This run uses the IHP SG13G2 PDK with a modified .lib file. The gates' delay, capacitance and power values were changed, so the results differ from those of the original IHP SG13G2. The other PDK files (.lef, .gds, wire RC) are unchanged.

### src/rtl/grid_pkg.sv
// Shared constants for the grid piece mover: button bit positions and
// the per-button debouncer state encoding.
package grid_pkg;

    localparam int BTN_LEFT  = 0;
    localparam int BTN_DOWN  = 1;
    localparam int BTN_UP    = 2;
    localparam int BTN_RIGHT = 3;

    typedef enum logic [1:0] {
        IDLE_LO = 2'd0,
        CHECK   = 2'd1,
        IDLE_HI = 2'd2
    } deb_state_t;

endpackage

### src/rtl/grid_piece_mover_btn_debounce.sv
// One pushbutton channel: 2-flop synchroniser, debouncer that accepts a new
// level after DEB_CYCLES consecutive equal samples, and a one-cycle pulse on
// each accepted rising level.
module btn_debounce
    import grid_pkg::*;
#(
    parameter int DEB_CYCLES = 500000
) (
    input  logic clk,
    input  logic rst,
    input  logic raw,
    output logic rise
);

    localparam int DW = (DEB_CYCLES > 1) ? $clog2(DEB_CYCLES) : 1;

    logic [1:0]    sync;
    logic          s;
    deb_state_t    state, state_n;
    logic [DW-1:0] cnt, cnt_n;
    logic          lvl, lvl_n;
    logic          rise_n;

    assign s = sync[1];

    // Synchroniser and debouncer state registers
    always_ff @(posedge clk or posedge rst) begin
        if (rst) begin
            sync  <= 2'b00;
            state <= IDLE_LO;
            cnt   <= '0;
            lvl   <= 1'b0;
            rise  <= 1'b0;
        end else begin
            sync  <= {sync[0], raw};
            state <= state_n;
            cnt   <= cnt_n;
            lvl   <= lvl_n;
            rise  <= rise_n;
        end
    end

    // Count consecutive samples that differ from the accepted level
    always_comb begin
        state_n = state;
        cnt_n   = cnt;
        lvl_n   = lvl;
        rise_n  = 1'b0;
        case (state)
            IDLE_LO, IDLE_HI: begin
                if (s != lvl) begin
                    if (DEB_CYCLES == 1) begin
                        lvl_n   = s;
                        rise_n  = s;
                        state_n = s ? IDLE_HI : IDLE_LO;
                        cnt_n   = '0;
                    end else begin
                        state_n = CHECK;
                        cnt_n   = DW'(1);
                    end
                end
            end
            CHECK: begin
                if (s == lvl) begin
                    state_n = lvl ? IDLE_HI : IDLE_LO;
                    cnt_n   = '0;
                end else if (cnt == DW'(DEB_CYCLES - 1)) begin
                    lvl_n   = s;
                    rise_n  = s;
                    state_n = s ? IDLE_HI : IDLE_LO;
                    cnt_n   = '0;
                end else begin
                    cnt_n = cnt + DW'(1);
                end
            end
            default: begin
                state_n = IDLE_LO;
                cnt_n   = '0;
            end
        endcase
    end

endmodule

### src/rtl/grid_piece_mover.sv
// Moves a single piece around a ROWS x COLS grid from four debounced
// pushbuttons. Optional gravity (macro GRID_GRAVITY_EN) drops the piece one
// row per DROP_DIV cycles and respawns it after it lands on row 0.
module grid_piece_mover
    import grid_pkg::*;
#(
    parameter int COLS       = 4,
    parameter int ROWS       = 3,
    parameter int SPAWN_COL  = 0,
    parameter int DEB_CYCLES = 500000,
    parameter int DROP_DIV   = 50000000
) (
    input  logic                     clk,
    input  logic                     rst,
    input  logic [3:0]               button,
    output logic [ROWS*COLS-1:0]     cells,
    output logic [$clog2(ROWS)-1:0]  row_pos,
    output logic [$clog2(COLS)-1:0]  col_pos,
    output logic                     bump,
    output logic                     landed
);

    localparam int RW = $clog2(ROWS);
    localparam int CW = $clog2(COLS);

    function automatic logic [ROWS*COLS-1:0] cell_image(input logic [RW-1:0] r,
                                                        input logic [CW-1:0] c);
        logic [ROWS*COLS-1:0] img;
        img = '0;
        img[int'(r) * COLS + int'(c)] = 1'b1;
        return img;
    endfunction

    logic [3:0]    req;
    logic          single_req;
    logic          tick;
    logic [RW-1:0] row_n;
    logic [CW-1:0] col_n;
    logic          bump_n, landed_n;

    for (genvar i = 0; i < 4; i++) begin : g_btn
        btn_debounce #(.DEB_CYCLES(DEB_CYCLES)) u_deb (
            .clk  (clk),
            .rst  (rst),
            .raw  (button[i]),
            .rise (req[i])
        );
    end

    // Simultaneous requests on several buttons are treated as ambiguous
    assign single_req = (req != 4'b0000) && ((req & (req - 4'b0001)) == 4'b0000);

`ifdef GRID_GRAVITY_EN
    localparam int GW = $clog2(DROP_DIV);
    logic [GW-1:0] grav_cnt;

    assign tick = (grav_cnt == GW'(DROP_DIV - 1));

    // Free-running gravity divider, wraps on the tick cycle
    always_ff @(posedge clk or posedge rst) begin
        if (rst) begin
            grav_cnt <= '0;
        end else if (tick) begin
            grav_cnt <= '0;
        end else begin
            grav_cnt <= grav_cnt + GW'(1);
        end
    end
`else
    assign tick = 1'b0;
`endif

    // Next position: gravity has priority over any button request
    always_comb begin
        row_n    = row_pos;
        col_n    = col_pos;
        bump_n   = 1'b0;
        landed_n = 1'b0;
        if (tick) begin
            if (row_pos != '0) begin
                row_n = row_pos - RW'(1);
            end else begin
                landed_n = 1'b1;
                row_n    = RW'(ROWS - 1);
                col_n    = CW'(SPAWN_COL);
            end
        end else if (single_req) begin
            if (req[BTN_LEFT]) begin
                if (col_pos == '0) bump_n = 1'b1;
                else               col_n  = col_pos - CW'(1);
            end else if (req[BTN_RIGHT]) begin
                if (col_pos == CW'(COLS - 1)) bump_n = 1'b1;
                else                          col_n  = col_pos + CW'(1);
            end else if (req[BTN_DOWN]) begin
                if (row_pos == '0) bump_n = 1'b1;
                else               row_n  = row_pos - RW'(1);
            end else begin
                if (row_pos == RW'(ROWS - 1)) bump_n = 1'b1;
                else                          row_n  = row_pos + RW'(1);
            end
        end
    end

    // Position, cell image and event pulses are registered together
    always_ff @(posedge clk or posedge rst) begin
        if (rst) begin
            row_pos <= RW'(ROWS - 1);
            col_pos <= CW'(SPAWN_COL);
            cells   <= cell_image(RW'(ROWS - 1), CW'(SPAWN_COL));
            bump    <= 1'b0;
            landed  <= 1'b0;
        end else begin
            row_pos <= row_n;
            col_pos <= col_n;
            cells   <= cell_image(row_n, col_n);
            bump    <= bump_n;
            landed  <= landed_n;
        end
    end

endmodule

### config.mk
export PLATFORM = ihp-sg13g2
export DESIGN_NAME = grid_piece_mover
export DESIGN_NICKNAME = d
export VERILOG_FILES = /design/src/rtl/grid_pkg.sv /design/src/rtl/grid_piece_mover_btn_debounce.sv /design/src/rtl/grid_piece_mover.sv
export SDC_FILE = /design/constraint.sdc
export NUM_CORES = 1
export LEC_CHECK = 0
export BUFFER_PORTS_ARGS = -buffer_cell sg13g2_buf_1
export CAP_MARGIN = 20
export CORE_MARGIN = 25
export CORE_UTILIZATION = 60
export DETAILED_ROUTE_END_ITERATION = 10
export GPL_TIMING_DRIVEN = 0
export LIB_FILES = /design/modified/sg13g2_stdcell_typ_1p20V_25C.lib
export PLACE_DENSITY_LB_ADDON = 0.15
export SYNTH_ARGS = -nofsm -noshare
export SYNTH_HDL_FRONTEND = slang
export SYNTH_SLANG_ARGS = --single-unit
### constraint.sdc
create_clock -name clk -period 8.4 [get_ports clk]
set_clock_uncertainty 0.15 [all_clocks]
set_input_delay 1.68 -clock clk [delete_from_list [all_inputs] [get_ports clk]]
set_output_delay 1.68 -clock clk [all_outputs]
set_load 0.02 [all_outputs]
### ihp-sg13g2_excerpts/config.mk
# Some lines of ihp-sg13g2/config.mk
# The design's config.mk overrides what is set with ?=.
export DONT_USE_CELLS += \
sg13g2_lgcp_1 \
sg13g2_sighold \
sg13g2_slgcp_1 \
sg13g2_dfrbp_2
export IO_PLACER_V ?= Metal2
export IO_PLACER_H ?= Metal3
export MIN_ROUTING_LAYER    ?= Metal2
export MAX_ROUTING_LAYER    ?= Metal5
### ihp-sg13g2_excerpts/tech.lef
# Some lines of ihp-sg13g2/lef/sg13g2_tech.lef
LAYER Metal1
  TYPE ROUTING ;
  DIRECTION HORIZONTAL ;
  PITCH 0.42 ;
  WIDTH 0.16 ;
END Metal1
LAYER Metal2
  TYPE ROUTING ;
  DIRECTION VERTICAL ;
  PITCH 0.48 ;
  WIDTH 0.20 ;
END Metal2
LAYER Metal3
  TYPE ROUTING ;
  DIRECTION HORIZONTAL ;
  PITCH 0.42 ;
  WIDTH 0.20 ;
END Metal3
LAYER Metal4
  TYPE ROUTING ;
  DIRECTION VERTICAL ;
  PITCH 0.48 ;
  WIDTH 0.20 ;
END Metal4
LAYER Metal5
  TYPE ROUTING ;
  DIRECTION HORIZONTAL ;
  PITCH 0.42 ;
  WIDTH 0.20 ;
END Metal5
# Some lines of ihp-sg13g2/lef/sg13g2_stdcell.lef
SITE CoreSite
  CLASS CORE ;
  SIZE 0.48 BY 3.78 ;
END CoreSite
### ihp-sg13g2_excerpts/setRC.tcl
# Some lines of ihp-sg13g2/setRC.tcl
# Resistance in kohm and capacitance in pF, per um of wire. Final timing uses extracted values instead.
set_layer_rc -layer Metal2 -resistance 2.53519E-03 -capacitance 1.69121E-04
set_layer_rc -layer Metal3 -resistance 1.54329E-03 -capacitance 1.82832E-04
set_layer_rc -layer Metal4 -resistance 6.31424E-04 -capacitance 1.66454E-04
set_layer_rc -layer Metal5 -resistance 6.84051E-04 -capacitance 8.57431E-05
set_wire_rc -signal -resistance 2.07259E-03 -capacitance 1.73072E-04
set_wire_rc -clock -resistance 2.48603E-03 -capacitance 1.44812E-04
### ihp-sg13g2_excerpts/modified/cells.lib
/* modified .lib: these are not the original PDK's values */
/* Excerpt of the modified library that the flow read. It holds, for a selection of cell families,
   the type with the most instances after synthesis (run 1). Some cells of the worst setup path
   after synthesis (run 1) are included. Delay tables are given for some arcs of that path, cut to
   the rows and columns near its slews and loads. Where several tables fit an arc's edges, the
   slowest sets its delay; tables that set no delay on this path are left out. Further tables are
   examples, with their first few index points only. Other cells, attributes and tables are omitted.
   */
/* /design/modified/sg13g2_stdcell_typ_1p20V_25C.lib (modified) */
library (sg13g2_stdcell_typ_1p20V_25C) {
  delay_model : table_lookup;
  capacitive_load_unit (1,pf);
  leakage_power_unit : "1pW";
  time_unit : "1ns";
  voltage_unit : "1V";
  input_threshold_pct_fall : 50;
  input_threshold_pct_rise : 50;
  nom_voltage : 1.2;
  output_threshold_pct_fall : 50;
  output_threshold_pct_rise : 50;
  slew_lower_threshold_pct_fall : 20;
  slew_lower_threshold_pct_rise : 20;
  slew_upper_threshold_pct_fall : 80;
  slew_upper_threshold_pct_rise : 80;
  power_lut_template (POWER_7x7ds1) {
    variable_1 : input_transition_time;
    variable_2 : total_output_net_capacitance;
  }
  lu_table_template (TIMING_DELAY_7x7ds1) {
    variable_1 : input_net_transition;
    variable_2 : total_output_net_capacitance;
  }
  power_lut_template (passive_POWER_7x1ds1) {
    variable_1 : input_transition_time;
  }
  cell (sg13g2_a21o_1) {
    area : 12.7008;
    pin (X) {
      direction : "output";
      function : "((A1*A2)+B1)";
      max_capacitance : 0.3;
      timing () {
        related_pin : "A2";
        timing_sense : positive_unate;
        timing_type : combinational;
        when : "!B1";
        cell_rise (TIMING_DELAY_7x7ds1) {
          index_1 ("0.174, 0.3294");
          index_2 ("0.001, 0.0234");
          values ( \
            "0.190509, 0.287131", \
            "0.239552, 0.338814" \
          );
        }
      }
    }
    pin (A1) {
      direction : "input";
      capacitance : 0.00317957;
      rise_capacitance : 0.00317068;
      fall_capacitance : 0.00318847;
    }
    pin (A2) {
      direction : "input";
      capacitance : 0.00328459;
      rise_capacitance : 0.00333613;
      fall_capacitance : 0.00323304;
    }
    pin (B1) {
      direction : "input";
      capacitance : 0.00307901;
      rise_capacitance : 0.00315427;
      fall_capacitance : 0.00300375;
    }
  }
  cell (sg13g2_a21oi_1) {
    area : 9.072;
    cell_leakage_power : 96.1607;
    pin (Y) {
      direction : "output";
      function : "!((A1*A2)+B1)";
      max_capacitance : 0.3;
      internal_power () {
        related_pin : "B1";
        rise_power (POWER_7x7ds1) {
          index_1 ("0.0186, 0.0966");
          index_2 ("0.001, 0.0234, 0.039");
          values ( \
            "0.00306464, 0.00367611, 0.0036197", \
            "0.00298341, 0.00333601, 0.00340165" \
          );
        }
      }
    }
    pin (A1) {
      direction : "input";
      capacitance : 0.00352629;
      rise_capacitance : 0.00349353;
      fall_capacitance : 0.00355905;
    }
    pin (A2) {
      direction : "input";
      capacitance : 0.0035679;
      rise_capacitance : 0.00362211;
      fall_capacitance : 0.0035137;
    }
    pin (B1) {
      direction : "input";
      capacitance : 0.0033676;
      rise_capacitance : 0.0034501;
      fall_capacitance : 0.00328511;
    }
  }
  cell (sg13g2_and2_1) {
    area : 9.072;
    cell_leakage_power : 118.345;
    pin (X) {
      direction : "output";
      function : "(A*B)";
      max_capacitance : 0.3;
      timing () {
        related_pin : "B";
        timing_sense : positive_unate;
        timing_type : combinational;
        cell_rise (TIMING_DELAY_7x7ds1) {
          index_1 ("0.0186, 0.0966, 0.174");
          index_2 ("0.001, 0.0234");
          values ( \
            "0.124721, 0.245884", \
            "0.179136, 0.301689", \
            "0.216234, 0.340894" \
          );
        }
      }
    }
    pin (A) {
      direction : "input";
      capacitance : 0.00279682;
      rise_capacitance : 0.00279881;
      fall_capacitance : 0.00279481;
    }
    pin (B) {
      direction : "input";
      capacitance : 0.00278973;
      rise_capacitance : 0.00284845;
      fall_capacitance : 0.00273101;
    }
  }
  cell (sg13g2_buf_1) {
    area : 7.2576;
    cell_leakage_power : 51.849;
    pin (X) {
      direction : "output";
      function : "A";
      max_capacitance : 0.3;
    }
    pin (A) {
      direction : "input";
      capacitance : 0.00287451;
      rise_capacitance : 0.00291177;
      fall_capacitance : 0.00283724;
    }
  }
  cell (sg13g2_buf_4) {
    area : 14.5152;
    pin (X) {
      direction : "output";
      function : "A";
      max_capacitance : 1.2;
      timing () {
        related_pin : "A";
        timing_sense : positive_unate;
        timing_type : combinational;
        cell_fall (TIMING_DELAY_7x7ds1) {
          index_1 ("0.0966, 0.174, 0.3294");
          index_2 ("0.001, 0.0936, 0.156");
          values ( \
            "0.15476, 0.255835, 0.310969", \
            "0.193014, 0.297323, 0.352406", \
            "0.247448, 0.359265, 0.41454" \
          );
        }
      }
    }
    pin (A) {
      direction : "input";
      capacitance : 0.00470173;
      rise_capacitance : 0.00490118;
      fall_capacitance : 0.00450229;
    }
  }
  cell (sg13g2_dfrbpq_1) {
    area : 48.9888;
    cell_leakage_power : 270.573;
    pin (Q) {
      direction : "output";
      function : "IQ";
      max_capacitance : 0.3;
      timing () {
        related_pin : "CLK";
        timing_sense : non_unate;
        timing_type : rising_edge;
        cell_rise (TIMING_DELAY_7x7ds1) {
          index_1 ("0.0186, 0.0966, 0.174");
          index_2 ("0.001, 0.0234");
          values ( \
            "0.2204, 0.312394", \
            "0.273375, 0.36618", \
            "0.309568, 0.402202" \
          );
        }
      }
    }
    pin (CLK) {
      direction : "input";
      capacitance : 0.00321283;
      rise_capacitance : 0.00344445;
      fall_capacitance : 0.00294261;
      internal_power () {
        rise_power (passive_POWER_7x1ds1) {
          index_1 ("0.0186, 0.0966, 0.174");
          values ( \
            "0.019111, 0.0184427, 0.0184883" \
          );
        }
      }
    }
    pin (D) {
      direction : "input";
      capacitance : 0.00164676;
      rise_capacitance : 0.00163505;
      fall_capacitance : 0.00165848;
    }
    pin (RESET_B) {
      direction : "input";
      capacitance : 0.00590053;
      rise_capacitance : 0.00591204;
      fall_capacitance : 0.00589092;
    }
    ff (IQ,IQN) {
      clear : "RESET_B'";
      clocked_on : "CLK";
      next_state : "D";
    }
  }
  cell (sg13g2_inv_1) {
    area : 5.4432;
    cell_leakage_power : 29.6115;
    pin (Y) {
      direction : "output";
      function : "!(A)";
      max_capacitance : 0.3;
      timing () {
        related_pin : "A";
        timing_sense : negative_unate;
        timing_type : combinational;
        cell_rise (TIMING_DELAY_7x7ds1) {
          index_1 ("0.0186, 0.0966");
          index_2 ("0.001, 0.0234, 0.039");
          values ( \
            "0.0281736, 0.116309, 0.175548", \
            "0.0545718, 0.174509, 0.236109" \
          );
        }
      }
    }
    pin (A) {
      direction : "input";
      capacitance : 0.00260938;
      rise_capacitance : 0.00265647;
      fall_capacitance : 0.0025623;
    }
  }
  cell (sg13g2_mux2_1) {
    area : 18.144;
    cell_leakage_power : 211.852;
    pin (X) {
      direction : "output";
      function : "(!S*A0)+(S*A1)";
      max_capacitance : 0.3;
      timing () {
        related_pin : "A0";
        timing_sense : positive_unate;
        timing_type : combinational;
        cell_rise (TIMING_DELAY_7x7ds1) {
          index_1 ("0.0186, 0.0966, 0.174");
          index_2 ("0.001, 0.0234, 0.039");
          values ( \
            "0.0847611, 0.160528, 0.208152", \
            "0.122863, 0.198986, 0.246714", \
            "0.14879, 0.225872, 0.273753" \
          );
        }
      }
    }
    pin (A0) {
      direction : "input";
      capacitance : 0.00358691;
      rise_capacitance : 0.00364168;
      fall_capacitance : 0.00353212;
    }
    pin (A1) {
      direction : "input";
      capacitance : 0.00372115;
      rise_capacitance : 0.0037757;
      fall_capacitance : 0.00366659;
    }
    pin (S) {
      direction : "input";
      capacitance : 0.0065149;
      rise_capacitance : 0.0065746;
      fall_capacitance : 0.0064552;
    }
  }
  cell (sg13g2_nand2_1) {
    area : 7.2576;
    cell_leakage_power : 43.8726;
    pin (Y) {
      direction : "output";
      function : "!(A*B)";
      max_capacitance : 0.3;
    }
    pin (A) {
      direction : "input";
      capacitance : 0.0031168;
      rise_capacitance : 0.00316185;
      fall_capacitance : 0.00307176;
    }
    pin (B) {
      direction : "input";
      capacitance : 0.00321637;
      rise_capacitance : 0.00334371;
      fall_capacitance : 0.00308902;
    }
  }
  cell (sg13g2_nand4_1) {
    area : 10.8864;
    pin (Y) {
      direction : "output";
      function : "!(A*B*C*D)";
      max_capacitance : 0.3;
      timing () {
        related_pin : "A";
        timing_sense : negative_unate;
        timing_type : combinational;
        cell_fall (TIMING_DELAY_7x7ds1) {
          index_1 ("0.0966, 0.174");
          index_2 ("0.001, 0.0234");
          values ( \
            "0.164902, 0.533612", \
            "0.201372, 0.599435" \
          );
        }
      }
    }
    pin (A) {
      direction : "input";
      capacitance : 0.00310071;
      rise_capacitance : 0.00313467;
      fall_capacitance : 0.00306675;
    }
    pin (B) {
      direction : "input";
      capacitance : 0.00325117;
      rise_capacitance : 0.00335554;
      fall_capacitance : 0.00314679;
    }
    pin (C) {
      direction : "input";
      capacitance : 0.0032714;
      rise_capacitance : 0.00338949;
      fall_capacitance : 0.0031533;
    }
    pin (D) {
      direction : "input";
      capacitance : 0.00323929;
      rise_capacitance : 0.00337097;
      fall_capacitance : 0.00310761;
    }
  }
  cell (sg13g2_nor2_1) {
    area : 7.2576;
    cell_leakage_power : 58.8757;
    pin (Y) {
      direction : "output";
      function : "!(A+B)";
      max_capacitance : 0.3;
      timing () {
        related_pin : "A";
        timing_sense : negative_unate;
        timing_type : combinational;
        cell_rise (TIMING_DELAY_7x7ds1) {
          index_1 ("0.0186, 0.0966, 0.174");
          index_2 ("0.001, 0.0234");
          values ( \
            "0.0771841, 0.318167", \
            "0.120724, 0.375434", \
            "0.144381, 0.425401" \
          );
        }
      }
    }
    pin (A) {
      direction : "input";
      capacitance : 0.00270621;
      rise_capacitance : 0.00268084;
      fall_capacitance : 0.00273157;
    }
    pin (B) {
      direction : "input";
      capacitance : 0.00259796;
      rise_capacitance : 0.00266357;
      fall_capacitance : 0.00253235;
    }
  }
  cell (sg13g2_o21ai_1) {
    area : 9.072;
    cell_leakage_power : 79.7832;
    pin (Y) {
      direction : "output";
      function : "!((A1+A2)*B1)";
      max_capacitance : 0.3;
      timing () {
        related_pin : "A2";
        timing_sense : negative_unate;
        timing_type : combinational;
        cell_rise (TIMING_DELAY_7x7ds1) {
          index_1 ("0.0186, 0.0966, 0.174");
          index_2 ("0.001, 0.0234");
          values ( \
            "0.114628, 0.424073", \
            "0.172279, 0.493904", \
            "0.212742, 0.562118" \
          );
        }
      }
      internal_power () {
        related_pin : "B1";
        rise_power (POWER_7x7ds1) {
          index_1 ("0.0186, 0.0966");
          index_2 ("0.001, 0.0234, 0.039");
          values ( \
            "0.00184697, 0.00240706, 0.00239875", \
            "0.00167971, 0.00214965, 0.00219215" \
          );
        }
      }
    }
    pin (A1) {
      direction : "input";
      capacitance : 0.003911;
      rise_capacitance : 0.00401845;
      fall_capacitance : 0.00380355;
    }
    pin (A2) {
      direction : "input";
      capacitance : 0.0038751;
      rise_capacitance : 0.00409195;
      fall_capacitance : 0.00365825;
    }
    pin (B1) {
      direction : "input";
      capacitance : 0.00372317;
      rise_capacitance : 0.00382756;
      fall_capacitance : 0.00361878;
    }
  }
  cell (sg13g2_or2_1) {
    area : 9.072;
    cell_leakage_power : 52.8517;
    pin (X) {
      direction : "output";
      function : "(A+B)";
      max_capacitance : 0.3;
      timing () {
        related_pin : "A";
        timing_sense : positive_unate;
        timing_type : combinational;
        cell_rise (TIMING_DELAY_7x7ds1) {
          index_1 ("0.0186, 0.0966, 0.174");
          index_2 ("0.001, 0.0234, 0.039");
          values ( \
            "0.0924414, 0.200639, 0.271869", \
            "0.15339, 0.262446, 0.333763", \
            "0.192695, 0.303177, 0.374427" \
          );
        }
      }
    }
    pin (A) {
      direction : "input";
      capacitance : 0.00320937;
      rise_capacitance : 0.00319709;
      fall_capacitance : 0.00322165;
    }
    pin (B) {
      direction : "input";
      capacitance : 0.00298626;
      rise_capacitance : 0.00305365;
      fall_capacitance : 0.00291885;
    }
  }
  cell (sg13g2_tielo) {
    area : 7.2576;
    cell_leakage_power : 45.1214;
    pin (L_LO) {
      direction : "output";
      function : "0";
    }
  }
  cell (sg13g2_xnor2_1) {
    area : 14.5152;
    cell_leakage_power : 169.447;
    pin (Y) {
      direction : "output";
      function : "!(A^B)";
      max_capacitance : 0.3;
      timing () {
        related_pin : "A";
        timing_sense : non_unate;
        timing_type : combinational;
        cell_rise (TIMING_DELAY_7x7ds1) {
          index_1 ("0.0186, 0.0966");
          index_2 ("0.001, 0.0234, 0.039");
          values ( \
            "0.0908415, 0.311313, 0.461499", \
            "0.136836, 0.365034, 0.515828" \
          );
        }
      }
    }
    pin (A) {
      direction : "input";
      capacitance : 0.00663371;
      rise_capacitance : 0.00667288;
      fall_capacitance : 0.00659455;
    }
    pin (B) {
      direction : "input";
      capacitance : 0.00600421;
      rise_capacitance : 0.00602934;
      fall_capacitance : 0.00597907;
    }
  }
}
The following results are with the modified .lib, not the original.
# == Use of the excerpt's cells after synthesis (run 1) ==
# synth_cells_by_type
lib_cell,n,total_area_um2
dfrbpq_1,117,5731.7
o21ai_1,97,880.0
nand2_1,54,391.9
a21oi_1,47,426.4
inv_1,43,234.1
nor2_1,38,275.8
nand4_1,34,370.1
buf_1,33,239.5
a21o_1,18,228.6
and2_1,14,127.0
or2_1,11,99.8
xnor2_1,9,130.6
mux2_1,4,72.6
buf_4,2,29.0
tielo,1,7.3
other types (17),205,2225.9
total,727,11470.2

# == Cell delays on the worst setup path before layout (run 1) ==
# OpenSTA, ideal clock, no wires.
# synth_path_start
kind,flip-flop to flip-flop
launch_clock_arrival_ns,0.0000
# synth_arcs
lib_cell,arc,edge_in_out,in_slew_ns,load_pF,cell_delay_ns
dfrbpq_1,CLK to Q,rise to rise,0.0000,0.0164,0.2709
and4_1,C to X,rise to rise,0.1076,0.0034,0.3097
buf_2,A to X,rise to rise,0.0731,0.0173,0.1665
and2_1,B to X,rise to rise,0.0750,0.0029,0.1745
buf_1,A to X,rise to rise,0.0510,0.0149,0.1618
nand4_1,A to Y,rise to fall,0.1093,0.0028,0.2015
buf_1,A to X,fall to fall,0.2381,0.0170,0.2470
buf_4,A to X,fall to fall,0.1019,0.0313,0.1905
o21ai_1,A2 to Y,fall to rise,0.0632,0.0033,0.1806
a21o_1,A2 to X,rise to rise,0.1755,0.0016,0.1937
# synth_capture
arrival_ns,2.0968
required_ns,8.0776
slack_ns,5.9808

The following results are with the modified .lib, not the original.
==> qor.yml, run 1 <==
run_status:
  run_status: "finished with violations"
  violations: "max-fanout violations"
timing:
  setup_viol: 0
  tns_ps: 0
  finalHoldViolCount: 0
  worst_pin_slew_ps: 595
  min_period_ps: 3440
  min_period_over_period_pct: 40.9
  setup_slack_ps: 4960
  relSlewSlack_pct: 76.3
  slew_violations: 0
  drv_fanout: 1
  grt_setup_unrepaired: "no"
  fmax_ghz: 0.291
setup_path:
  worst_setup_path_end_kind: "flop"
  regToRegEndpoint: "g_btn[1].u_deb.cnt[17]"
  crit_type: "flop to flop"
  cp_max_fo: 8
  r2r_start: "g_btn[1].u_deb.cnt[0]"
  regToRegSetupSlack_ps: 4960
  r2r_cells: 9
  cpLargestDelayFamily: "simple AND/OR/NAND/NOR gates"
  path_cells: "buf_8 -> buf_1 -> nand4_1 -> nor3_2 -> buf_2 -> buf_1 -> and3_1 -> nor2b_1 -> mux2_1"
  cpMaxStageDelayCell: "nand4_1"
  startpoint_type: "flop"
  required_ps: 8870
  crit_top_cell: "buf_1"
  critPathMaxStageDelay_ps: 610
  path_buf_inv: 4
  cp_data_arrival_time_ps: 3910
cts:
  htreeDepth: 5
  post-cts-setup-buffer-count: 0
  cts_hold_buf: 0
  cts_tree: "done"
  clk_latency_ps: 800
  cts.clk_slew.worst_paths_ps: 70
  clockBufferDepth: 3
  cts_root_buf: "buf_4"
  numCtsBuffers: 49
  cts_resized: 0
  cts.sinks: 117
place:
  dp_cells: 800
  gp_congestion: 0.509
  dp_hpwl_um: 14600
  portBuffers: 22
  place_ws_ps: 4580
synth:
  synth.avg_cell_area_um2: 15.8
  ys_seq_area_share_pct: 50.0
  ys_warn_count: 1
  ys_seq_elements: 117
  mappedNetlistArea_mm2: 0.0115
  synthDistinctLibCells: 32
  synth_top_area_share_pct: 50.0
  netlist_top_cells_area: "dfrbpq_1 (50%), o21ai_1 (7.7%), a21oi_1 (3.7%)"
  yosys_most_used_dff: "dfrbpq_1"
  synth_nets: 733
  yosys.area.top_type: "dfrbpq_1"
  syn_inst: 727
power_and_ir_drop:
  swShare_pct: 11.9
  power_leakage_uw: 0.304
  clkPwrFrac_pct: 33.2
  seq_power_share_pct: 62.6
  combPwrFrac_pct: 4.2
  power_density_mw_per_mm2: 165
  p_int_uw: 1880
  p_switching_uw: 254
  vdd_drop_max_mv: 3.25
global_routing:
  grt_pass1_vias: 5537
  grt_pass1_wl_um: 33600
  antenna_found_initial: 0
  grt-ovfl-total: 0
  grt.total_usage_pct: 7.70
  grt_max_degree: 17
floorplanning:
  ioPinCount: 24
  die_w_um: 188
  placementRows: 36
  die_area_mm2: 0.0354
  core_mm2: 0.0187
  die_h_um: 188
  start_util_pct: 61.2
  taps: 0
route:
  drc: 0
  post_drt_wl_per_cell_um: 23.4
  first_pass_iters: 4
  drt_iter0_drc: 439
  num_vias: 5722
  via_per_inst: 6.65
  ant_nets: 0
  wl_um: 20100
min_path:
  holdPathStages: 0
  worstHoldStart: "g_btn[2].u_deb.sync[0]"
  min_path_type: "flop to flop"
  hold_end: "g_btn[2].u_deb.sync[1]"
finish:
  drive_gt1_share_pct: 9.88
  layout_common_cells: "dfrbpq_1 (117), buf_1 (106), o21ai_1 (97)"
  diodes: 0
  layout_commonest_cell: "dfrbpq_1"
  fillerInstances: 895
  fin_cells: 860
  areaGrowthSynthToFinish_pct: 13.0
  final_nets: 857
  fin_util_pct: 69.1
job:
  cap_violations: 0
sequential cells by signal (all words and copies together) (netlist names):
name               cells
row_pos                2
g_btn.u_deb.lvl        4
g_btn.u_deb.sync       8
g_btn.u_deb.cnt       76
bump                   1
g_btn.u_deb.rise       4
col_pos                2
g_btn.u_deb.state      8
cells                 12
Yosys cell counts, types with 14 or more instances:
cell	number
a21o_1	18
a21oi_1	47
and2_1	14
buf_1	33
dfrbpq_1	117
inv_1	43
nand2_1	54
nand2b_1	22
nand3_1	45
nand4_1	34
nor2_1	38
nor2b_1	17
nor3_1	22
nor4_1	20
o21ai_1	97
kinds of logic (layout without fill, tap and decap cells):
family | count (synthesis) | count (layout) | share of synthesized area, %
DFF | 117 | 117 | 50.0
other | 1 | 1 | 0.0633
and+or+nand+nor | 321 | 321 | 26.7
buffers and inverters | 94 | 227 | 6.03
muxes | 4 | 4 | 0.633
AOI/OAI and AO/OA | 175 | 175 | 14.7
xor gates and xnor gates | 15 | 15 | 1.90
worst max-delay path by stage:
| stage | from | endpoint | slack, ps | cells after the start |
|---|---|---|---|---|
| 3_3_place_gp | rst | g_btn[1].u_deb.cnt[12] | 1840 | 2 |
| 2_1_floorplan | rst | bump | 2900 | 1 |
| 6_report | g_btn[1].u_deb.cnt[0] | g_btn[1].u_deb.cnt[17] | 4960 | 9 |
| 4_1_cts | g_btn[1].u_deb.cnt[0] | g_btn[1].u_deb.cnt[17] | 5000 | 9 |
| 5_1_grt | g_btn[1].u_deb.cnt[0] | g_btn[1].u_deb.cnt[17] | 4660 | 9 |
| 3_5_place_dp | rst | g_btn[2].u_deb.cnt[17] | 4580 | 6 |
stage by stage:
step	total power [µW]	hold WS, ps	area, µm²
3_5_place_dp	1450	118	12000
5_1_grt	2180	141	13000
2_1_floorplan	1430	113	11500
3_3_place_gp	1450	115	11600
4_1_cts	2140	141	13000
6_report	2140	133	13000
worst register-to-register path, stage by stage, from the launching register on:
cell and delay (ps):
dfrbpq_1 290, buf_8 140, buf_1 260, nand4_1 610, nor3_2 500, buf_2 300, buf_1 290, and3_1 350
nor2b_1 240, mux2_1 150
cell type report:
class                      instances  area (µm²)  area share (%)
sequential                       117        5730            44.2
inverter                          43         234            1.81
buffer                            51         457            3.53
multi-input combinational        515        5040            38.9
timing repair buffer              73         530            4.09
tie                                1        7.26          0.0560
clock buffer                      60         956            7.38
layer usage:
layer	wire length [µm]	share of wire, %	global-route usage [%]	vias to the layer above
Metal5	0	0	0	-
Metal4	979	4.9	0.148	0
Metal3	8610	43	11.5	223
Metal2	10500	52	20.1	2577
Metal1	-	-	-	2922
power groups by stage:
stage          Clock (µW)  Sequential [µW]  Combinational (µW)
2_1_floorplan           0             1370                64.1
3_3_place_gp            0             1370                76.9
3_5_place_dp            0             1360                89.8
4_1_cts               714             1340                90.5
5_1_grt               745             1340                99.8
6_report              709             1340                90.6
Note: power is estimated with default switching activity, not from simulation.
==> run 2, diff against run 1 <==
--- a/config.mk
+++ b/config.mk
@@ -8,7 +8,7 @@
 export BUFFER_PORTS_ARGS = -buffer_cell sg13g2_buf_1
 export CAP_MARGIN = 20
 export CORE_MARGIN = 25
-export CORE_UTILIZATION = 60
+export CORE_UTILIZATION = 55
 export DETAILED_ROUTE_END_ITERATION = 10
 export GPL_TIMING_DRIVEN = 0
 export LIB_FILES = /design/modified/sg13g2_stdcell_typ_1p20V_25C.lib
==> constraint.sdc (replaced) <==
create_clock -name clk -period 3.1 [get_ports clk]
set_clock_uncertainty 0.15 [all_clocks]
set_input_delay 0.62 -clock clk [delete_from_list [all_inputs] [get_ports clk]]
set_output_delay 0.62 -clock clk [all_outputs]
set_load 0.02 [all_outputs]
The following results are with the modified .lib, not the original.
==> qor.yml, run 2 (synthesized netlist as in run 1, its figures left out) <==
run_status:
  run_status: "finished with violations"
  violations: "max-fanout violations"
power_and_ir_drop:
  p_switching_uw: 883  # +250%
  vdd_drop_max_mv: 8.15  # +150%
  p_int_uw: 6420  # +240%
  power_density_mw_per_mm2: 527  # +220%
  combPwrFrac_pct: 3.7  # -0.5 points
  swShare_pct: 12.1  # +0.21 points
  finalPower_uw: 7300  # +240%
  seq_power_share_pct: 49.9  # -13 points
  power_leakage_uw: 0.328  # +8.0%
  clkPwrFrac_pct: 46.4  # +13 points
setup_path:
  cp_max_fo: 8  # unchanged
  cp_data_arrival_time_ps: 3310  # -600 ps
  cpLargestDelayFamily: "buffers and inverters"
  path_cells: "buf_8 -> buf_4 -> and4_1 -> buf_2 -> nand4_1 -> o21ai_1 -> buf_2 -> buf_4 -> o21ai_1 -> a21o_1"
  crit_type: "flop to flop"
  required_ps: 3470  # -5400 ps
  startpoint_type: "flop"
  r2r_start: "g_btn[1].u_deb.cnt[0]"
  cpMaxStageDelayCell: "o21ai_1"
  path_buf_inv: 5  # +1
  worst_setup_path_end_kind: "flop"
  crit_start: "g_btn[1].u_deb.cnt[0]"
  critPathMaxStageDelay_ps: 400  # -210 ps
cts:
  clockBufferDepth: 3  # unchanged
  clk_latency_ps: 690  # -110 ps
  cts.sinks: 117  # unchanged
  cts_tree: "done"
  htreeDepth: 5  # unchanged
  cts_root_buf: "buf_8"
  numCtsBuffers: 49  # unchanged
  cts.clk_slew.worst_paths_ps: 40  # -30 ps
floorplanning:
  core_mm2: 0.0201  # +7.1%
  die_h_um: 194  # +3.3%
  die_w_um: 194  # +3.3%
  taps: 0  # unchanged
  start_util_pct: 57.1  # -4.0 points
  placementRows: 37  # +2.8%
  ioPinCount: 24  # unchanged
  die_area_mm2: 0.0378  # +6.6%
route:
  via_per_inst: 6.68  # +0.36%
  routed.top_layer: "Metal5"
  ant_nets: 0  # unchanged
  wl_um: 21400  # +6.6%
  wl_metal3_um: 9300  # +8.0%
  drc: 0  # unchanged
  num_vias: 5896  # +3.0%
  first_pass_iters: 4  # unchanged
  drt_iter0_drc: 448  # +2.1%
  wl_metal2_um: 11300  # +7.7%
  wl_metal4_um: 816  # -17%
  post_drt_wl_per_cell_um: 24.3  # +3.9%
timing:
  fmax_ghz: 0.340  # +17%
  whs_ps: 132  # -0.956 ps
  min_period_ps: 2940  # -494 ps
  drv_fanout: 1  # unchanged
  relSlewSlack_pct: 75.7  # -0.56 points
  min_period_over_period_pct: 95.0  # +54 points
  worst_pin_slew_ps: 609  # +14.1 ps
  finalHoldViolCount: 0  # unchanged
  tns_ps: 0  # unchanged
  setup_viol: 0  # unchanged
  slew_violations: 0  # unchanged
finish:
  final_nets: 880  # +2.7%
  drive_gt1_share_pct: 11.2  # +1.3 points
  largestRegisters: "g_btn.u_deb.cnt: 76 flops, cells: 12 flops"
  fillerInstances: 983  # +9.8%
  multi_input_area_mm2: 0.00506  # +0.43%
  layout_common_cells: "dfrbpq_1 (117), buf_1 (115), o21ai_1 (97)"
  diodes: 0  # unchanged
  largest_register: "g_btn.u_deb.cnt"
  layout_commonest_cell: "dfrbpq_1"
  ff_latch_area_mm2: 0.00573  # unchanged
  largest_reg_flops: 76  # unchanged
  post-route-cell-area_mm2: 0.0139  # +7.0%
  areaGrowthSynthToFinish_pct: 20.8
place:
  portBuffers: 22  # unchanged
  dp_hpwl_um: 14400  # -0.84%
  gp_congestion: 0.507  # -0.47%
  place_area_mm2: 0.0120  # about the same
global_routing:
  grt-ovfl-total: 0  # unchanged
  antenna_found_initial: 0  # unchanged
  grt.total_usage_pct: 7.45  # -0.25 points
  grt_pass1_vias: 5666  # +2.3%
  grt_pass1_wl_um: 34900  # +3.9%
  grt_max_degree: 17  # unchanged
min_path:
  min_path_type: "flop to flop"
  worstHoldStart: "g_btn[0].u_deb.sync[0]"
job:
  cap_violations: 0  # unchanged
[run 2: changes by cell type in the layout (fill, tap and decap cells not counted), sizes merged]
cell	previous run	this run
dlygate4sd3	0	4
buf	184	203
[run 2: power groups by stage]
stage	Combinational [µW]	Sequential, µW	Clock, µW
5_1_grt	292	3650	3500
2_1_floorplan	174	3690	0
3_3_place_gp	209	3700	0
3_5_place_dp	247	3690	0
6_report	270	3640	3390
4_1_cts	260	3640	3410
[run 2: worst reg2reg max path, stage by stage, from the launching register on]
cell and delay (ps):
dfrbpq_1 280, buf_8 140, buf_4 170, and4_1 290
buf_2 200, nand4_1 310, o21ai_1 400, buf_2 240
buf_4 200, o21ai_1 170, a21o_1 220
[run 2: metal layers]
layer / global-route usage [%] / up-vias
Metal5: 0 / -
Metal4: 0 / 2
Metal3: 11.3 / 164
Metal2: 19.4 / 2760
Metal1: - / 2970
[run 2: path summary, 6_finish.rpt]
path                                                end  slack [ps]  depth (start not counted)
min in group asynchronous       g_btn[0].u_deb.state[0]         640                          4
worst min register to register   g_btn[0].u_deb.sync[1]         130                          0
worst max-delay path             g_btn[1].u_deb.cnt[18]         160                         10
max in group asynchronous        g_btn[0].u_deb.cnt[11]        1110                          6
worst max register to register   g_btn[1].u_deb.cnt[18]         160                         10
worst min-delay path             g_btn[0].u_deb.sync[1]         130                          0
[run 2: cell type report]
cell class	count	area share (%)
flip-flops and latches	117	41.4
multi-input cells	515	36.5
clock buffers	60	11.6
repair buffers	97	5.54
plain buffers	50	3.26
inverters	43	1.70
tie cells	1	0.0524
[run 2: what timing repair did]
action,4_1_cts,5_1_grt
gates cloned,0,0
hold buffers,4,0
resized for setup,4,9
endpoints found under the setup margin,16,37
hold endpoints to repair,4,0
setup buffers,5,14
pin swaps,5,11
[run 2: per-stage QoR]
stage	cells	util, %	setup slack, ps
floorplan	727	-	312
global placement	749	57.9	-337
detailed placement	801	59.8	-257
CTS	870	68.4	17.0
global route	883	69.1	-4.71
finish	883	69.1	156
